$ cat src/rtl/user_io_pkg.sv
// Shared types and defaults for the user project I/O controller.
// Latency: n/a (declarations only).
// Backpressure: n/a.
package user_io_pkg;

   // Controller sequencing states, from pad reset through to a terminal mode.
   typedef enum logic [2:0] {
      S_RST,
      S_SETTLE,
      S_STRAP,
      S_HOLD,
      S_RUN,
      S_LOOP,
      S_FAULT
   } state_t;

   localparam int SYNC_STAGES_DEF  = 2;
   localparam int SETTLE_CYC_DEF   = 8;
   localparam int RST_HOLD_CYC_DEF = 16;

   // Pattern driven on the uo pads for an invalid strap: only the MSB set,
   // so it is easy to spot on a scope and cannot be mistaken for idle.
   function automatic logic [63:0] fault_pattern(input int width);
      logic [63:0] p;
      p = '0;
      p[width-1] = 1'b1;
      return p;
   endfunction

endpackage

$ cat src/rtl/user_io_sync.sv
// Multi-flop synchroniser for WIDTH independent bits, cleared by async active-low reset.
// Latency: STAGES clock edges from input to output.
// Backpressure: none; samples every cycle.
module user_io_sync #(
   parameter int WIDTH  = 1,
   parameter int STAGES = 2
) (
   input  logic             i_clk,
   input  logic             i_rst_n,
   input  logic [WIDTH-1:0] i_d,
   output logic [WIDTH-1:0] o_q
);

   logic [STAGES-1:0][WIDTH-1:0] r_q;

   // Shift the input through the synchroniser chain.
   always_ff @(posedge i_clk or negedge i_rst_n) begin
      if (!i_rst_n) begin
         r_q <= '0;
      end else begin
         r_q[0] <= i_d;
         for (int s = 1; s < STAGES; s++) begin
            r_q[s] <= r_q[s-1];
         end
      end
   end

   assign o_q = r_q[STAGES-1];

endmodule

$ cat src/rtl/user_io_ctrl.sv
// Pad-side controller: synchronises reset/ui, latches a project strap, sequences and routes the selected project.
// Latency: pad->slot SYNC_STAGES cycles, slot->pad 1 cycle, loopback SYNC_STAGES+1 cycles.
// Backpressure: none; pure streaming pin routing.
module user_io_ctrl
   import user_io_pkg::*;
#(
   parameter int NUM_UI       = 17,
   parameter int NUM_UO       = 17,
   parameter int NUM_PROJ     = 4,
   parameter int SYNC_STAGES  = SYNC_STAGES_DEF,
   parameter int SETTLE_CYC   = SETTLE_CYC_DEF,
   parameter int RST_HOLD_CYC = RST_HOLD_CYC_DEF,
   parameter int SEL_W        = (NUM_PROJ > 1) ? $clog2(NUM_PROJ) : 1
) (
   input  logic                       clk_i,
   input  logic                       rst_ni,
   input  logic [NUM_UI-1:0]          ui_PAD2CORE,
   output logic [NUM_UO-1:0]          uo_CORE2PAD,
   output logic [NUM_PROJ*NUM_UI-1:0] proj_ui_o,
   input  logic [NUM_PROJ*NUM_UO-1:0] proj_uo_i,
   output logic [NUM_PROJ-1:0]        proj_rst_no,
   output logic [SEL_W-1:0]           sel_o,
   output logic                       run_o,
   output logic                       loop_o,
   output logic                       fault_o
);

   localparam int CNT_MAX = (SETTLE_CYC > RST_HOLD_CYC) ? SETTLE_CYC : RST_HOLD_CYC;
   localparam int CNT_W   = $clog2(CNT_MAX + 1);
   localparam logic [NUM_UO-1:0] FAULT_PATTERN = NUM_UO'(fault_pattern(NUM_UO));

   logic                       w_rst_sync_n;
   logic [NUM_UI-1:0]          w_ui_s;
   state_t                     r_state;
   state_t                     w_next;
   logic [CNT_W-1:0]           r_cnt;
   logic [CNT_W-1:0]           w_cnt_nxt;
   logic [SEL_W-1:0]           r_sel;
   logic [SEL_W-1:0]           w_sel_nxt;
   logic [SEL_W-1:0]           w_strap_sel;
   logic                       w_strap_lp;
   logic                       w_strap_valid;
   logic [NUM_PROJ-1:0]        w_sel_oh;
   logic                       w_route_in;
   logic [NUM_UO-1:0]          w_sel_uo;
   logic [NUM_PROJ*NUM_UI-1:0] w_proj_ui;
   logic [NUM_UO-1:0]          r_uo;
   logic [NUM_PROJ-1:0]        r_proj_rst_n;

   // Pad reset: asserts immediately, releases after SYNC_STAGES clean edges.
   user_io_sync #(
      .WIDTH  (1),
      .STAGES (SYNC_STAGES)
   ) u_rst_sync (
      .i_clk   (clk_i),
      .i_rst_n (rst_ni),
      .i_d     (1'b1),
      .o_q     (w_rst_sync_n)
   );

   // ui pads are asynchronous to the core; every bit gets its own chain.
   user_io_sync #(
      .WIDTH  (NUM_UI),
      .STAGES (SYNC_STAGES)
   ) u_ui_sync (
      .i_clk   (clk_i),
      .i_rst_n (w_rst_sync_n),
      .i_d     (ui_PAD2CORE),
      .o_q     (w_ui_s)
   );

   assign w_strap_sel   = w_ui_s[SEL_W-1:0];
   assign w_strap_lp    = w_ui_s[SEL_W];
   assign w_strap_valid = ({1'b0, w_strap_sel} < (SEL_W+1)'(NUM_PROJ));

   // State, shared cycle counter and latched select.
   always_ff @(posedge clk_i or negedge w_rst_sync_n) begin
      if (!w_rst_sync_n) begin
         r_state <= S_RST;
         r_cnt   <= '0;
         r_sel   <= '0;
      end else begin
         r_state <= w_next;
         r_cnt   <= w_cnt_nxt;
         r_sel   <= w_sel_nxt;
      end
   end

   // Next-state sequencing. The settle window counts from the first cycle
   // out of internal reset, so the single S_RST cycle is part of it.
   always_comb begin
      w_next    = r_state;
      w_cnt_nxt = r_cnt;
      w_sel_nxt = r_sel;
      case (r_state)
         S_RST: begin
            w_next    = S_SETTLE;
            w_cnt_nxt = r_cnt + CNT_W'(1);
         end
         S_SETTLE: begin
            if (r_cnt >= CNT_W'(SETTLE_CYC - 1)) begin
               w_next    = S_STRAP;
               w_cnt_nxt = '0;
            end else begin
               w_cnt_nxt = r_cnt + CNT_W'(1);
            end
         end
         S_STRAP: begin
            w_sel_nxt = w_strap_sel;
            w_cnt_nxt = '0;
            // Loopback wins even when the select field is out of range.
            if (w_strap_lp) begin
               w_next = S_LOOP;
            end else if (!w_strap_valid) begin
               w_next = S_FAULT;
            end else begin
               w_next = S_HOLD;
            end
         end
         S_HOLD: begin
            if (r_cnt == CNT_W'(RST_HOLD_CYC - 1)) begin
               w_next    = S_RUN;
               w_cnt_nxt = '0;
            end else begin
               w_cnt_nxt = r_cnt + CNT_W'(1);
            end
         end
         default: begin
            // S_RUN, S_LOOP and S_FAULT only leave through reset.
            w_next = r_state;
         end
      endcase
   end

   // One-hot of the latched select; empty when the select is out of range.
   always_comb begin
      w_sel_oh = '0;
      for (int k = 0; k < NUM_PROJ; k++) begin
         w_sel_oh[k] = (r_sel == SEL_W'(k));
      end
   end

   // The selected project sees live pins while still held in reset.
   assign w_route_in = (r_state == S_HOLD) || (r_state == S_RUN);

   // Steer ui_s to the selected slot only; all other slots are isolated to 0.
   always_comb begin
      w_proj_ui = '0;
      for (int k = 0; k < NUM_PROJ; k++) begin
         if (w_route_in && w_sel_oh[k]) begin
            w_proj_ui[k*NUM_UI +: NUM_UI] = w_ui_s;
         end
      end
   end

   // Pick the selected project's uo slot.
   always_comb begin
      w_sel_uo = '0;
      for (int k = 0; k < NUM_PROJ; k++) begin
         if (w_sel_oh[k]) begin
            w_sel_uo = proj_uo_i[k*NUM_UO +: NUM_UO];
         end
      end
   end

   // Registered pad outputs and per-slot resets; the release follows the
   // next state so proj_rst_no rises on the very edge that enters S_RUN.
   always_ff @(posedge clk_i or negedge w_rst_sync_n) begin
      if (!w_rst_sync_n) begin
         r_uo         <= '0;
         r_proj_rst_n <= '0;
      end else begin
         r_proj_rst_n <= (w_next == S_RUN) ? w_sel_oh : '0;
         case (r_state)
            S_RUN:   r_uo <= w_sel_uo;
            S_LOOP:  r_uo <= NUM_UO'(w_ui_s);
            S_FAULT: r_uo <= FAULT_PATTERN;
            default: r_uo <= '0;
         endcase
      end
   end

   assign uo_CORE2PAD = r_uo;
   assign proj_ui_o   = w_proj_ui;
   assign proj_rst_no = r_proj_rst_n;
   assign sel_o       = r_sel;
   assign run_o       = (r_state == S_RUN);
   assign loop_o      = (r_state == S_LOOP);
   assign fault_o     = (r_state == S_FAULT);

endmodule

$ cat config.mk
export PLATFORM = asap7
export DESIGN_NAME = user_io_ctrl
export DESIGN_NICKNAME = d
export VERILOG_FILES = /design/src/rtl/user_io_pkg.sv /design/src/rtl/user_io_sync.sv /design/src/rtl/user_io_ctrl.sv
export SDC_FILE = /design/constraint.sdc
export NUM_CORES = 1
export LEC_CHECK = 0
export BUFFER_PORTS_ARGS = -buffer_cell BUFx4_ASAP7_75t_R
export CAP_MARGIN = 5
export CORE_MARGIN = 1
export CORE_UTILIZATION = 35
export CORNER = TC
export CTS_BUF_LIST = BUFx4_ASAP7_75t_R
export DETAILED_ROUTE_END_ITERATION = 16
export SYNTH_ARGS = -nofsm -noshare
export SYNTH_HDL_FRONTEND = slang
export SYNTH_SLANG_ARGS = --single-unit
$ cat constraint.sdc
# times in ps, capacitances in fF
create_clock -name clk_i -period 370 [get_ports clk_i]
set_input_delay 74 -clock clk_i [delete_from_list [all_inputs] [get_ports clk_i]]
set_output_delay 74 -clock clk_i [all_outputs]
set_load 0.5 [all_outputs]
$ cat asap7_excerpts/config.mk
# Excerpt of asap7/config.mk
# A value set with ?= is a default, which the design's own settings replace.
export DONT_USE_CELLS          = *x1p*_ASAP7* *xp*_ASAP7*
export DONT_USE_CELLS          += SDF* ICG*
export IO_PLACER_H             ?= M4
export IO_PLACER_V             ?= M5
export PLACE_DENSITY ?= 0.60
export MIN_ROUTING_LAYER       ?= M2
export MIN_CLK_ROUTING_LAYER   ?= M4
export MAX_ROUTING_LAYER       ?= M7
$ cat asap7_excerpts/tech.lef
# Excerpt of asap7/lef/asap7_tech_1x_201209.lef
LAYER M1
  TYPE ROUTING ;
  DIRECTION VERTICAL ;
  PITCH 0.036 ;
  WIDTH 0.018 ;
END M1
LAYER M2
  TYPE ROUTING ;
  DIRECTION HORIZONTAL ;
  WIDTH 0.018 ;
  PITCH 0.045 0.036 ;
END M2
LAYER M3
  TYPE ROUTING ;
  DIRECTION VERTICAL ;
  PITCH 0.036 ;
  WIDTH 0.018 ;
END M3
LAYER M4
  TYPE ROUTING ;
  DIRECTION HORIZONTAL ;
  PITCH 0.048 ;
  WIDTH 0.024 ;
END M4
LAYER M5
  TYPE ROUTING ;
  DIRECTION VERTICAL ;
  PITCH 0.048 ;
  WIDTH 0.024 ;
END M5
LAYER M6
  TYPE ROUTING ;
  DIRECTION HORIZONTAL ;
  PITCH 0.064 ;
  WIDTH 0.032 ;
END M6
LAYER M7
  TYPE ROUTING ;
  DIRECTION VERTICAL ;
  PITCH 0.064 ;
  WIDTH 0.032 ;
  TYPE ROUTING ;
  DIRECTION VERTICAL ;
END M7
# Excerpt of asap7/lef/asap7sc7p5t_28_R_1x_220121a.lef
SITE asap7sc7p5t
  CLASS CORE ;
  SIZE 0.054 BY 0.270 ;
END asap7sc7p5t
$ cat asap7_excerpts/setRC.tcl
# Excerpt of asap7/setRC.tcl
# Resistance in kohm and capacitance in fF, per um of wire. Final timing uses extracted values instead.
set_layer_rc -layer M2 -resistance 4.62311E-02 -capacitance 1.84542E-01
set_layer_rc -layer M3 -resistance 3.63251E-02 -capacitance 1.53955E-01
set_layer_rc -layer M4 -resistance 2.03083E-02 -capacitance 1.89434E-01
set_layer_rc -layer M5 -resistance 1.93005E-02 -capacitance 1.71593E-01
set_layer_rc -layer M6 -resistance 1.18619E-02 -capacitance 1.76146E-01
set_layer_rc -layer M7 -resistance 1.25311E-02 -capacitance 1.47030E-01
set_wire_rc -signal -resistance 3.23151E-02 -capacitance 1.73323E-01
set_wire_rc -clock -resistance 5.13971E-02 -capacitance 1.44549E-01
$ cat asap7_excerpts/cells.lib
/* Parts of the Liberty data used for synthesis and timing (excerpt, values as in the source).
   Cells: for some kinds of gate, the type with the most total area after synthesis (run 1). It also
   covers part of the worst setup path after synthesis (run 1). Some of that path's arcs have their
   delay table, in full. Units and nominal conditions, the same in each file, are given once.
   Everything else is left out. */
/* asap7/lib/NLDM/asap7sc7p5t_AO_RVT_TT_nldm_211120.lib.gz */
library (asap7sc7p5t_AO_RVT_TT_nldm_211120) {
  delay_model : table_lookup;
  capacitive_load_unit (1,ff);
  leakage_power_unit : "1pW";
  time_unit : "1ps";
  voltage_unit : "1V";
  nom_temperature : 25;
  nom_voltage : 0.7;
  operating_conditions (PVT_0P7V_25C) {
    process : 1;
    temperature : 25;
    voltage : 0.7;
  }
  lu_table_template (delay_template_7x7_x1) {
    variable_1 : input_net_transition;
    variable_2 : total_output_net_capacitance;
  }
  cell (AO21x1_ASAP7_75t_R) {
    area : 0.08748;
    pin (Y) {
      direction : output;
      function : "(A1 * A2) + (B)";
      timing () {
        related_pin : "A1";
        timing_sense : positive_unate;
        timing_type : combinational;
        cell_fall (delay_template_7x7_x1) {
          index_1 ("5, 10, 20, 40, 80, 160, 320");
          index_2 ("0.72, 1.44, 2.88, 5.76, 11.52, 23.04, 46.08");
          values ( \
            "19.7031, 22.7409, 27.9998, 37.6705, 56.4655, 93.8288, 168.438", \
            "21.1685, 24.2102, 29.479, 39.152, 57.9507, 95.3155, 169.927", \
            "24.4273, 27.4572, 32.7291, 42.4191, 61.2048, 98.5724, 173.187", \
            "29.9196, 33.0527, 38.3962, 48.1216, 66.9248, 104.294, 178.916", \
            "37.4254, 40.6912, 46.1233, 55.9614, 74.99, 112.415, 187.007", \
            "47.9508, 51.4268, 57.055, 66.9553, 86.0345, 123.617, 198.318", \
            "62.997, 66.9094, 72.9047, 83.1086, 101.932, 139.464, 214.216" \
          );
        }
      }
    }
    pin (A1) {
      direction : input;
      capacitance : 0.556025;
    }
    pin (A2) {
      direction : input;
      capacitance : 0.57002;
    }
    pin (B) {
      direction : input;
      capacitance : 0.570737;
    }
  }
}
/* asap7/lib/NLDM/asap7sc7p5t_INVBUF_RVT_TT_nldm_220122.lib.gz */
library (asap7sc7p5t_INVBUF_RVT_TT_nldm_211120) {
  lu_table_template (delay_template_7x7_x1) {
    variable_1 : input_net_transition;
    variable_2 : total_output_net_capacitance;
  }
  cell (BUFx6f_ASAP7_75t_R) {
    area : 0.1458;
    pin (Y) {
      direction : output;
      function : "A";
      timing () {
        related_pin : "A";
        timing_sense : positive_unate;
        timing_type : combinational;
        cell_fall (delay_template_7x7_x1) {
          index_1 ("5, 10, 20, 40, 80, 160, 320");
          index_2 ("2.88, 5.76, 11.52, 23.04, 46.08, 92.16, 184.32");
          values ( \
            "15.8558, 18.1043, 21.8641, 28.5753, 41.4033, 66.7055, 117.228", \
            "17.6858, 19.9362, 23.7036, 30.4251, 43.2495, 68.5685, 119.083", \
            "21.2604, 23.4789, 27.2467, 33.9522, 46.7578, 72.028, 122.543", \
            "27.2737, 29.6023, 33.501, 40.2615, 53.0502, 78.4474, 128.971", \
            "35.5785, 38.1133, 42.1747, 49.1103, 61.9839, 87.2891, 137.748", \
            "46.8189, 49.6562, 54.0969, 61.3466, 74.2953, 99.6163, 150.213", \
            "62.2754, 65.5446, 70.569, 78.3292, 91.6669, 116.761, 167" \
          );
        }
      }
    }
    pin (A) {
      direction : input;
      capacitance : 1.20287;
    }
  }
  cell (INVx1_ASAP7_75t_R) {
    area : 0.04374;
    leakage_power () {
      value : 51.1588;
    }
    pin (Y) {
      direction : output;
      function : "!A";
    }
    pin (A) {
      direction : input;
      capacitance : 0.619928;
    }
  }
}
/* asap7/lib/NLDM/asap7sc7p5t_SEQ_RVT_TT_nldm_220123.lib */
library (asap7sc7p5t_SEQ_RVT_TT_nldm_220123) {
  lu_table_template (delay_template_7x7) {
    variable_1 : input_net_transition;
    variable_2 : total_output_net_capacitance;
  }
  cell (DFFASRHQNx1_ASAP7_75t_R) {
    area : 0.37908;
    leakage_power () {
      value : 288.555;
    }
    pin (QN) {
      direction : output;
      function : "IQN";
      timing () {
        related_pin : "CLK";
        timing_sense : non_unate;
        timing_type : rising_edge;
        cell_rise (delay_template_7x7) {
          index_1 ("5, 10, 20, 40, 80, 160, 320");
          index_2 ("0.72, 1.44, 2.88, 5.76, 11.52, 23.04, 46.08");
          values ( \
            "51.286, 56.4726, 65.0016, 79.1087, 103.387, 149.391, 240.437", \
            "53.0107, 58.1956, 66.7304, 80.8384, 105.117, 151.12, 242.151", \
            "56.3661, 61.5683, 70.0939, 84.197, 108.496, 154.343, 245.679", \
            "61.9452, 67.1315, 75.668, 89.7751, 114.05, 160.054, 251.087", \
            "69.8395, 75.034, 83.5705, 97.6775, 121.97, 167.944, 259.157", \
            "80.5917, 85.7686, 94.3048, 108.414, 132.658, 178.637, 269.669", \
            "94.6007, 99.7828, 108.309, 122.414, 146.703, 192.672, 283.54" \
          );
        }
      }
    }
    pin (CLK) {
      direction : input;
      capacitance : 0.462899;
    }
    pin (D) {
      direction : input;
      capacitance : 0.561679;
    }
    pin (RESETN) {
      direction : input;
      capacitance : 0.73979;
    }
    pin (SETN) {
      direction : input;
      capacitance : 1.07945;
    }
    ff (IQN,IQNN) {
      clear : "!SETN";
      clocked_on : "CLK";
      next_state : "!D";
      preset : "!RESETN";
    }
  }
}
/* asap7/lib/NLDM/asap7sc7p5t_SIMPLE_RVT_TT_nldm_211120.lib.gz */
library (asap7sc7p5t_SIMPLE_RVT_TT_nldm_211120) {
  cell (NOR2x1_ASAP7_75t_R) {
    area : 0.08748;
    leakage_power () {
      value : 82.0628;
    }
    pin (Y) {
      direction : output;
      function : "(!A * !B)";
    }
    pin (A) {
      direction : input;
      capacitance : 1.00136;
    }
    pin (B) {
      direction : input;
      capacitance : 1.01718;
    }
  }
}
# After elaboration in Yosys (flattened, before gate mapping)
# Cells that the tools add are included.
# classes
addsub	1
order_cmp	1
eq_ne	11
muxes	17
reduce_logical	8
# ops
operator	count
$mux 17	8
$pmux 17 s3	1
$pmux 5 s4	1
$eq 3x3->1 const B	4
$pmux 3 s4	1
$mux 5	2
$mux 3	3
$eq 3x2->1 const B	2
$add 5x1->5 const B	1
$eq 5x4->1 const B	1
$ge 5x3->1 const B	1
$eq 2x2->1 const B	2
$logic_and 1x1->1	4
$mux 4	1
$reduce_bool 4->1	1
$eq 3x1->1 const B	1
$logic_not 3->1	1
$eq 2x1->1 const B	1
$logic_not 2->1	1
$logic_or 1x1->1	1
# word_totals
regBits	67
elab_cells	47

# Longest topological paths before layout
# Gate-level depths: netlist (run 1).
# logic_depth
depth_word	6
mapped_depth	8
mapped_depth_nobuf	5

# Hierarchy
# From an unflattened synthesis (run 1), not the netlist that was laid out.
# unflattened
hier_cells	432
area_unflattened_um2	58.641
# modules_own_cells
mod	n_inst	cells_per_inst	area_each_um2	seq_area_each_um2
user_io_ctrl	1	341	41.043	11.751
user_io_sync at u_ui_sync	1	86	16.650	12.889
user_io_sync at u_rst_sync	1	5	0.948	0.758

# Least setup slack after synthesis (run 1)
# Ideal clock, no wire load.
# synth_timing
path_kind	register to output
from	register r_state[0]
to	output port proj_ui_o[10]
arrival_time_ps	234.3
required_ps	296.0
path_slack_ps	61.7
path_stages_with_launch	9
path_buffers	4
cell_sequence	DFFASRHQNx1 BUFx6f INVx4 OR3x1 BUFx6f AO21x1 BUFx6f BUFx12f NOR2x2
# synth_between
elab_chain_cells	4
word_cells_on_any_way	5
classes_between	eq/ne: 2; mux: 1; reduce/logical: 2
# synth_rtl
element	line_no	source
start, declared	user_io_ctrl.sv:34	state_t r_state;
start signal, assigned	user_io_ctrl.sv:83	r_state <= w_next;
$eq 3x2->1 / $eq 3x3->1 (equally long branches)	user_io_ctrl.sv:144	assign w_route_in = (r_state == S_HOLD) || (r_state == S_RUN);
$logic_or 1x1->1 *	user_io_ctrl.sv:144	
$logic_and 1x1->1 *	user_io_ctrl.sv:150	if (w_route_in && w_sel_oh[k]) begin
$mux 17 *	user_io_ctrl.sv:150	
end, declared	user_io_ctrl.sv:19	output logic [NUM_PROJ*NUM_UI-1:0] proj_ui_o,
# Every way passes the cells marked *; elsewhere a longest branch is shown, timed or not.

# Worst setup path after layout (run 1)
# layout_timing
from	register r_state[0]
to	output port proj_ui_o[8]
# The elaborated chain is that of the path after synthesis.

# Cells and area after synthesis (run 1), for the excerpt's cell types
# synth_cell_usage
lib_cell	count	total_area_um2
DFFASRHQNx1	67	25.398
NOR2x1	49	4.287
INVx1	89	3.893
BUFx6f	5	0.729
AO21x1	8	0.700
other types (24)	192	19.960
all cells	410	54.967

# Slew, load and delay along the worst setup path after synthesis (run 1)
# Ideal clock, no wire load.
# synth_launch
path_kind	register to output
launch_clock_arrival_ps	0.0
# synth_arcs
lib_cell	pins	edge_in_out	input_transition_ps	fanout	output_load_fF	arc_delay_ps	out_arrival_ps
DFFASRHQNx1	CLK to QN	rise to rise	0.0	1	1.20	53.0	53.0
BUFx6f	A to Y	rise to rise	23.9	10	8.14	24.9	77.9
INVx4	A to Y	rise to fall	16.5	6	3.17	9.2	87.1
OR3x1	C to Y	fall to fall	9.5	4	2.92	38.6	125.8
BUFx6f	A to Y	fall to fall	26.6	10	6.47	26.0	151.7
AO21x1	A1 to Y	fall to fall	12.5	1	1.20	24.0	175.8
BUFx6f	A to Y	fall to fall	13.3	8	9.44	23.5	199.3
BUFx12f	A to Y	fall to fall	15.4	10	20.44	25.4	224.7
NOR2x2	B to Y	fall to rise	17.9	1	0.50	9.6	234.3
# synth_capture
arrival_time_ps	234.3
required_ps	296.0
path_slack_ps	61.7

==> run_results.csv, run 1 <==
group,metric,value,unit
status,outcome,"finished, violations left",
status,failed_checks,"negative setup slack",
logic_synthesis,ys_seq_elements,67,
hold_path,min_path_cells,1,
logic_synthesis,netlist.area_leader.share,0.4621,
timing,slew_viol_final,0,
timing,fmaxAchievable,2.637,GHz
clock_tree,htreeDepth,3,
timing,rsz0062_at_grt,"yes",
hold_path,holdCritStartpoint,"ui_PAD2CORE[14]",
logic_synthesis,syn_area_per_cell,0.1341,sq um
die,start_util,0.3548,
setup_path,r2r-end,"uo_CORE2PAD[9]",
detailed_routing,wl_per_cell,2.033,um
clock_tree,clock-sinks,67,
finish,final_core_util,0.5453,
setup_path,r2r_start,"r_state[0]",
timing,fin_ws,-9.169,ps
logic_synthesis,post-synth-top-count-cell,"INVx1",
die,coreArea,154.9,sq um
placed_design,place_area,77.54,sq um
timing,worst_slew_pin_slew,235.5,ps
logic_synthesis,synthTopCellsByCount,"INVx1 (89), DFFASRHQNx1 (67), NOR2x1 (49)",
timing,hold_viol_final,0,
logic_synthesis,synth_top_flop_cell,"DFFASRHQNx1",
logic_synthesis,async_flop_share,1.000,
clock_tree,root_buffer,"BUFx4",
die,io-pin-count,181,
timing,setup_viol_count_final,67,
setup_path,crit_arrival,305,ps
die,die_w,14.53,um
logic_synthesis,netlist_instances,410,
detailed_routing,dr_total_vias,4527,
finish,fill_cells,847,
timing,period_share,1.025,
finish,finalInstanceArea,84.48,sq um
detailed_routing,first_iter_violations,137,
power,p_leak,79.95,nW
job,drv_cap,0,
logic_synthesis,synth_area,54.97,sq um
detailed_routing,drt_wl_total,1.549,mm
timing,finalSetupTns,-284.2,ps
clock_tree,cts_inserted_buffers,9,
logic_synthesis,synth_warnings,1,
hold_path,min_to,"u_ui_sync.r_q[14]",
timing,slew_headroom,0.2640,
detailed_routing,vias_per_cell,5.941,
detailed_routing,wl_m4,150,um
setup_path,worstPathRequired,296,ps
setup_path,critical_path_class,"reg -> out",
finish,n_antenna_cell,0,
global_route,grt_pass1_vias,4384,
power,power,1.090,mW
setup_path,critPathCaptureType,"output port",
global_route,grt_max_degree,66,
clock_tree,cts_tree,"built",
detailed_routing,ant_nets,0,
clock_tree,clkSlewWorstSetupHoldPaths,22,ps
setup_path,critPathLaunchType,"flip-flop",
detailed_routing,wl_m2,538,um
logic_synthesis,netlist_top_cells_area,"DFFASRHQNx1 (46%), NOR2x1 (7.8%), INVx1 (7.1%), NOR2x2 (5.3%), NAND2x1 (5.3%)",
setup_path,critical_path.max_fanout,5,
die,core.rowCount,46,
logic_synthesis,yosys.area.top_type,"DFFASRHQNx1",
die,die_area,211.2,sq um
clock_tree,clock_latency,63,ps
timing,post-route-min-period,379.2,ps
detailed_routing,wl_m3,720,um
finish,layoutNonFillerInstCount,762,
placed_design,place_hpwl,1.189,mm
logic_synthesis,yosysUniqueCellTypes,29,
setup_path,reg2reg_slack,79,ps
placed_design,place_inst,736,
placed_design,place.gp.congestion,0.5685,
hold_path,worst_hold_path_type,"in -> reg",
setup_path,r2r_cells,8,
logic_synthesis,yosysSeqAreaShare,0.4621,
detailed_routing,drt-pass1-iter-count,2,
finish,fin_nets,752,
power,peakVddDrop,3950,uV
global_route,grt_pass1_wl,2.337,mm
die,fp.dieH,14.53,um
power,power_density,12900,nW/um^2
global_route,grt_overflow,0,
clock_tree,cts.path.max_buffers,2,
timing,fin_worst_skew,4.627,ps
detailed_routing,drc,0,
placed_design,port_buffers,180,
finish,drive_gt1_frac,0.4836,
finish,area_growth,53.69,%
global_route,grtUsageTotal,0.08998,
[metal layers]
| metal | part of all wire | global-route usage | vias up |
|---|---|---|---|
| M1 | - | - | 1709 |
| M2 | 0.35 | 0.1902 | 2378 |
| M3 | 0.46 | 0.1705 | 310 |
| M4 | 0.097 | 0.02911 | 128 |
| M5 | 0.090 | 0.05384 | 2 |
| M6 | 0 | 0 | 0 |
| M7 | 0 | 0 | - |
[critical path, stage by stage, from the launching register on]
cell	delay, ps
DFFASRHQNx1	67
BUFx3	27
INVx4	7
OR3x1	37
AO21x2	41
BUFx6f	29
NOR2x2	13
BUFx6f	19
[report_power, final]
| group | internal [mW] | switching [mW] |
|---|---|---|
| Sequential | 0.251 | 0.0343 |
| Clock | 0.0533 | 0.0762 |
| Combinational | 0.360 | 0.315 |
[repair_timing]
action,CTS,global route
setup buffers,6,0
gates resized for setup,146,19
hold buffers,1,0
pin swaps,6,1
setup endpoints to repair,68,68
hold endpoints to repair,2,0
cloned,2,1
[area by class of cell]
type / instances / area (sq um) / share of cell area
inverter: 91 / 4.112 / 0.04867
clock buffer: 10 / 1.021 / 0.01208
timing repair buffer: 211 / 24.36 / 0.2884
sequential: 67 / 25.40 / 0.3007
tie: 68 / 2.974 / 0.03521
multi-input combinational: 217 / 23.53 / 0.2786
tap: 92 / 2.683 / 0.03176
clock inverter: 6 / 0.3937 / 0.004660
[placed cells by master, fill, tap and decap left out, drive strengths merged, types with 3 or more instances in the layout]
| cell | netlist | layout |
|---|---|---|
| AND2 | 3 | 3 |
| NOR2 | 69 | 69 |
| INV | 91 | 97 |
| OA211 | 24 | 24 |
| TIEHI | 1 | 68 |
| DFFASRHQN | 67 | 67 |
| OAI21 | 9 | 9 |
| BUF | 34 | 221 |
| AND3 | 10 | 10 |
| AO21 | 8 | 8 |
| NAND2 | 33 | 33 |
| AO32 | 9 | 9 |
| OA21 | 14 | 14 |
| OR3 | 26 | 26 |
[worst max path at each step]
stage          slack, ps        from             to
5_1_grt              -24  r_state[0]  proj_ui_o[20]
4_1_cts               -9  r_state[1]  proj_ui_o[12]
3_3_place_gp          52  r_state[0]  proj_ui_o[10]
3_5_place_dp          47  r_state[0]   proj_ui_o[9]
2_1_floorplan         62  r_state[0]  proj_ui_o[10]
6_report              -9  r_state[0]   proj_ui_o[8]
[sequential cells by signal, summed over array words and instances (netlist names)]
name / cells
r_cnt: 5
sel_o: 2
u_rst_sync.r_q: 1
proj_rst_no: 4
u_ui_sync.o_q: 17
uo_CORE2PAD: 17
u_ui_sync.r_q: 17
r_state: 3
u_rst_sync.o_q: 1
[logic make-up after synthesis]
logic type / after synthesis / share of synthesized area
simple gates: 147 / 0.2565
buf+inv: 125 / 0.1353
compound gates: 68 / 0.1395
flops: 67 / 0.4621
xor+xnor: 2 / 0.005836
other cells: 1 / 0.0007958
[per-stage QoR]
step                      worst slack (ps)  hold WS [ps]
after floorplan                      61.67         46.63
after global placement               52.29         46.65
after detailed placement             47.26         47.00
after CTS                           -9.107         14.70
after global routing                -23.67         11.37
final                               -9.169         17.30
No activity file was read; power rests on OpenSTA's default activity.
==> run 2: changes to the inputs <==
- REMOVE_ABC_BUFFERS: unset -> 1
==> run 2 against run 1 <==
  * The flow still finishes with violations (negative setup slack)
  * Die area stayed put
  * Via count shrank 1.0%
  * Routed wire length is 6.8% lower
  * Sequential cell count stayed put
  * Non-clock buffer count increased by 4
  * Clock power barely moved
  * Critical path depth stayed put
  * Global-route usage is 0.46 points lower
  * First-iteration DRC count shrank 28%
  * Sequential power is essentially flat
  * Critical endpoint is now proj_ui_o[17]
==> run_results.csv, run 2 (same netlist as run 1, synthesis figures left out) <==
group,metric,value,unit
detailed_routing,wl_m4,159,um
finish,final_core_util,0.5393,
placed_design,place_ws,28.58,ps
hold_path,min_path_cells,1,
finish,area_growth,52.01,%
die,coreArea,154.9,sq um
placed_design,port_buffers,180,
timing,fin_ws,-9.681,ps
clock_tree,cts_inserted_buffers,9,
die,die_w,14.53,um
setup_path,r2r_start,"r_state[0]",
global_route,grt_max_degree,37,
power,p_leak,77.54,nW
clock_tree,clock_latency,63,ps
global_route,m4_usage,0.04094,
setup_path,r2r_cells,8,
clock_tree,clock-sinks,67,
die,start_util,0.3548,
setup_path,slowest_stage,"DFFASRHQNx1",
placed_design,place_hpwl,1.144,mm
die,io-pin-count,181,
hold_path,worst_hold_path_type,"in -> reg",
power,power,1.077,mW
hold_path,min_to,"u_ui_sync.r_q[12]",
status,outcome,"finished, violations left",
timing,rsz0062_at_grt,"yes",
setup_path,cpPeakStageDelay,63,ps
job,drv_cap,0,
global_route,grt_pass1_vias,4446,
clock_tree,htreeDepth,3,
finish,drive_gt1_frac,0.4748,
status,failed_checks,"negative setup slack",
detailed_routing,wl_m2,487,um
timing,hold_viol_final,0,
detailed_routing,first_iter_violations,98,
setup_path,r2r-end,"uo_CORE2PAD[3]",
finish,mostFrequentLayoutCells,"BUFx4 (143), INVx1 (87), TIEHIx1 (68)",
finish,fill_cells,871,
clock_tree,clkSlewWorstSetupHoldPaths,22,ps
detailed_routing,vias_per_cell,5.850,
clock_tree,cts_tree,"built",
timing,post-route-min-period,379.7,ps
setup_path,critPathLaunchType,"flip-flop",
timing,finalSetupTns,-366.2,ps
hold_path,holdCritStartpoint,"ui_PAD2CORE[12]",
finish,n_antenna_cell,0,
setup_path,critical_path_class,"reg -> out",
global_route,grtUsageTotal,0.08537,
global_route,grt_pass1_wl,2.249,mm
finish,fin_nets,756,
power,power_density,12890,nW/um^2
timing,fmaxAchievable,2.634,GHz
timing,setup_viol_count_final,68,
die,fp.dieH,14.53,um
global_route,grt_overflow,0,
global_route,grt.busiest_layer,"M2",
timing,period_share,1.026,
setup_path,critical_path.max_fanout,7,
placed_design,place.gp.congestion,0.5551,
finish,layout_commonest_cell,"BUFx4",
detailed_routing,wl_m3,655,um
global_route,grtUsagem3,0.1597,
die,die_area,211.2,sq um
die,core.rowCount,46,
detailed_routing,drt-pass1-iter-count,4,
detailed_routing,ant_nets,0,
timing,fin_worst_skew,3.562,ps
detailed_routing,drc,0,
clock_tree,cts.path.max_buffers,2,
setup_path,path_cells,"BUFx3, INVx4, OR3x1, AO21x2, BUFx6f, NOR2x1, BUFx4f",
global_route,grtUsagem2,0.1723,
detailed_routing,dr_total_vias,4481,
detailed_routing,wl_per_cell,1.885,um
setup_path,worstPathRequired,296,ps
power,peakVddDrop,3919,uV
timing,worst_slew_pin_slew,158.6,ps
setup_path,critPathCaptureType,"output port",
timing,slew_viol_final,0,
timing,slew_headroom,0.5042,
setup_path,crit_arrival,306,ps
clock_tree,root_buffer,"BUFx4",
detailed_routing,drt_wl_total,1.444,mm
setup_path,reg2reg_slack,84,ps
-- run 2: cell types whose count changed in the layout (fill, tap and decap cells not counted), moves of 6 or more --
cell and change:
BUFx4f -13, BUFx3 +6, BUFx4 +21, NOR2x1 +10
BUFx6f -11, NOR2x2 -10
-- run 2: timing repair --
item / in CTS / in global routing
resized for setup: 87 / 33
hold buffers: 0 / 1
endpoints found under the setup margin: 68 / 69
gates cloned: 2 / 1
endpoints found under the hold margin: 0 / 2
setup buffers: 8 / 2
pin swaps: 5 / 5
-- run 2: critical path, delay by kind of cell (launching register included) --
| kind | cells | cell delay (ps) |
|---|---|---|
| simple gates | 2 | 56 |
| flops | 1 | 63 |
| buf+inv | 4 | 82 |
| compound gates | 1 | 39 |
-- run 2: power breakdown --
group	internal, mW	switching (mW)	total [mW]
Combinational	0.359	0.307	0.667
Clock	0.0493	0.0774	0.127
Sequential	0.251	0.0330	0.284
Total	0.660	0.418	1.08
-- run 2: area by class of cell --
type / count / area (sq um) / area share
Clock inverter: 7 / 0.4520 / 0.005409
Tap cell: 92 / 2.683 / 0.03211
Inverter: 91 / 4.097 / 0.04903
Timing Repair Buffer: 215 / 24.01 / 0.2874
Sequential cell: 67 / 25.40 / 0.3040
Tie cell: 68 / 2.974 / 0.03560
Clock buffer: 9 / 0.9185 / 0.01099
Multi-Input combinational cell: 217 / 23.02 / 0.2755
-- run 2: per-layer routing --
layer,vias up,part of all wire
M1,1717,-
M6,0,0
M2,2299,0.34
M7,-,0
M4,143,0.11
M3,322,0.45
M5,0,0.098
-- run 2: how the worst max path moves through the flow --
stage | from | to | slack [ps]
finish | r_state[0] | proj_ui_o[17] | -10
detailed placement | r_state[1] | proj_ui_o[20] | 29
floorplan | sel_o[1] | proj_ui_o[34] | -172
CTS | r_state[1] | proj_ui_o[7] | -8
global placement | r_state[1] | proj_ui_o[20] | 30
global route | r_state[0] | proj_ui_o[17] | -19
-- run 2: through the flow --
step,hold WS (ps),instance area (sq um),cells
2_1_floorplan,46.63,54.51,443
3_3_place_gp,46.64,77.65,736
3_5_place_dp,46.91,77.65,736
4_1_cts,0.5281,82.23,762
5_1_grt,11.16,83.56,766
6_report,17.32,83.56,766
==> run 3: changes to the inputs <==
--- a/config.mk
+++ b/config.mk
@@ -8,5 +8,5 @@
 export BUFFER_PORTS_ARGS = -buffer_cell BUFx4_ASAP7_75t_R
 export CAP_MARGIN = 5
-export CORE_MARGIN = 1
+export CORE_MARGIN = 2
 export CORE_UTILIZATION = 35
 export CORNER = TC
==> constraint.sdc (replaced) <==
# times in ps, capacitances in fF
create_clock -name clk_i -period 370 [get_ports clk_i]
set_input_delay 74 -clock clk_i [delete_from_list [all_inputs] [get_ports clk_i]]
set_output_delay 74 -clock clk_i [all_outputs]
set_load 2 [all_outputs]
==> run 3 against run 2 <==
  * The run still ends with negative setup slack unresolved
  * Worst setup slack better by 2.6 ps
  * Routed wire length increased by 16%
  * Clock-buffer cell count unchanged
  * Total power increased by 6.6%
  * Cell area grew 1.5%
  * Global-route usage fell by 1.1 points
  * Die area up 29%
  * Critical path type unchanged
  * Largest power group unchanged
  * Highest routed layer unchanged
==> run_results.csv, run 3 (same netlist as run 1, synthesis figures left out) <==
group,metric,value,unit
setup_path,worstPathRequired,296,ps
status,outcome,"finished, violations left",
clock_tree,cts.path.max_buffers,2,
status,failed_checks,"negative setup slack",
finish,final_core_util,0.5597,
detailed_routing,drc,0,
detailed_routing,wl_m4,211,um
detailed_routing,dr_total_vias,4518,
hold_path,worst_hold_path_type,"in -> reg",
global_route,grtUsageTotal,0.07448,
global_route,grt_max_degree,34,
detailed_routing,drt_wl_total,1.678,mm
placed_design,port_buffers,180,
global_route,grt_pass1_vias,4348,
setup_path,crit_arrival,303,ps
finish,mostFrequentLayoutCells,"BUFx4 (121), INVx1 (88), TIEHIx1 (68)",
setup_path,critical_path.max_fanout,6,
timing,post-route-min-period,377.1,ps
timing,hold_viol_final,0,
die,start_util,0.3627,
timing,rsz0062_at_grt,"yes",
clock_tree,clock-sinks,67,
power,power_density,13540,nW/um^2
finish,area_growth,54.32,%
timing,period_share,1.019,
clock_tree,cts_inserted_buffers,9,
global_route,grt_overflow,0,
timing,setup_viol_count_final,57,
finish,fin_nets,757,
die,core.rowCount,45,
detailed_routing,wl_m3,748,um
detailed_routing,first_iter_violations,100,
timing,worst_slew_pin_slew,153.2,ps
placed_design,place.gp.congestion,0.5663,
die,fp.dieH,16.53,um
timing,fin_ws,-7.124,ps
clock_tree,htreeDepth,3,
setup_path,critPathLaunchType,"flip-flop",
finish,drive_gt1_frac,0.4889,
timing,fin_worst_skew,4.146,ps
timing,slew_headroom,0.5213,
global_route,grt_pass1_wl,2.515,mm
detailed_routing,ant_nets,0,
detailed_routing,vias_per_cell,5.906,
clock_tree,clkSlewWorstSetupHoldPaths,24,ps
timing,slew_viol_final,0,
detailed_routing,drt-pass1-iter-count,4,
setup_path,critPathCaptureType,"output port",
detailed_routing,wl_per_cell,2.193,um
finish,n_antenna_cell,0,
power,peakVddDrop,4318,uV
placed_design,place_hpwl,1.346,mm
clock_tree,cts_tree,"built",
timing,fmaxAchievable,2.652,GHz
die,coreArea,151.6,sq um
die,die_w,16.53,um
clock_tree,root_buffer,"BUFx4",
detailed_routing,wl_m2,504,um
die,io-pin-count,181,
setup_path,critical_path_class,"reg -> out",
job,drv_cap,0,
finish,finalInstanceArea,84.83,sq um
die,die_area,273.3,sq um
power,power,1.148,mW
clock_tree,clock_latency,64,ps
power,p_leak,80.25,nW
finish,layout_commonest_cell,"BUFx4",
placed_design,place_area,77.57,sq um
run 3: cell count changes in the layout (fill, tap and decap cells not counted), sizes merged:
cell	delta
BUF	+1
run 3: timing repair:
action,4_1_cts,5_1_grt
pin swaps,7,4
hold buffers,1,0
setup buffers,8,3
endpoints found under the setup margin,67,68
gates cloned,2,0
hold endpoints to repair,2,0
gates resized for setup,124,39
run 3: through the flow:
stage | worst slack (ps) | hold WS (ps) | setup TNS, ps | std cells
2_1_floorplan | -199.3 | 46.63 | -9903 | 443
3_3_place_gp | 46.13 | 46.66 | 0 | 735
3_5_place_dp | 41.95 | 46.91 | 0 | 735
4_1_cts | -7.356 | 11.60 | -121.8 | 762
5_1_grt | -18.50 | 7.719 | -938.8 | 765
6_report | -7.124 | 14.74 | -160.0 | 765
run 3: cell type report:
cell class | count | area (sq um)
clock inverters | 7 | 0.6415
well taps | 90 | 2.624
flip-flops and latches | 67 | 25.40
clock buffers | 9 | 0.9185
tie cells | 68 | 2.974
fillers | 814 | 66.73
multi-input cells | 217 | 23.61
inverters | 91 | 4.068
repair buffers | 216 | 24.60
run 3: path summary, 6_finish.rpt:
| path | from | slack [ps] | cells after the start | endpoint |
|---|---|---|---|---|
| setup reg to reg | sel_o[1] | 84 | 7 | uo_CORE2PAD[13] |
| max in group asynchronous | u_rst_sync.o_q | 195 | 2 | u_ui_sync.r_q[0] |
| min in group asynchronous | rst_ni | 15 | 2 | u_rst_sync.o_q |
| hold / removal | ui_PAD2CORE[14] | 15 | 1 | u_ui_sync.r_q[14] |
| setup / recovery | r_state[0] | -7 | 6 | proj_ui_o[5] |
| hold reg to reg | u_ui_sync.r_q[3] | 44 | 1 | u_ui_sync.o_q[3] |
run 3: metal layers:
layer | vias up | global-route usage | part of all wire
M1 | 1719 | - | -
M4 | 158 | 0.04931 | 0.13
M5 | 0 | 0.06028 | 0.13
M2 | 2292 | 0.1276 | 0.30
M7 | - | 0 | 0
M6 | 0 | 0 | 0
M3 | 349 | 0.1343 | 0.45
run 3: power by group:
part	total [mW]	leakage, nW	internal, mW	switching [mW]
Clock	0.139	1.84	0.0534	0.0853
Combinational	0.725	66.8	0.367	0.358
Sequential	0.285	11.6	0.251	0.0338
Total	1.15	80.2	0.671	0.477
run 3: critical path: stages (launching register included):
cell	delay [ps]
DFFASRHQNx1	78
INVx4	11
OR3x2	44
AO21x2	39
BUFx6f	27
NOR2x1	14
BUFx4f	21
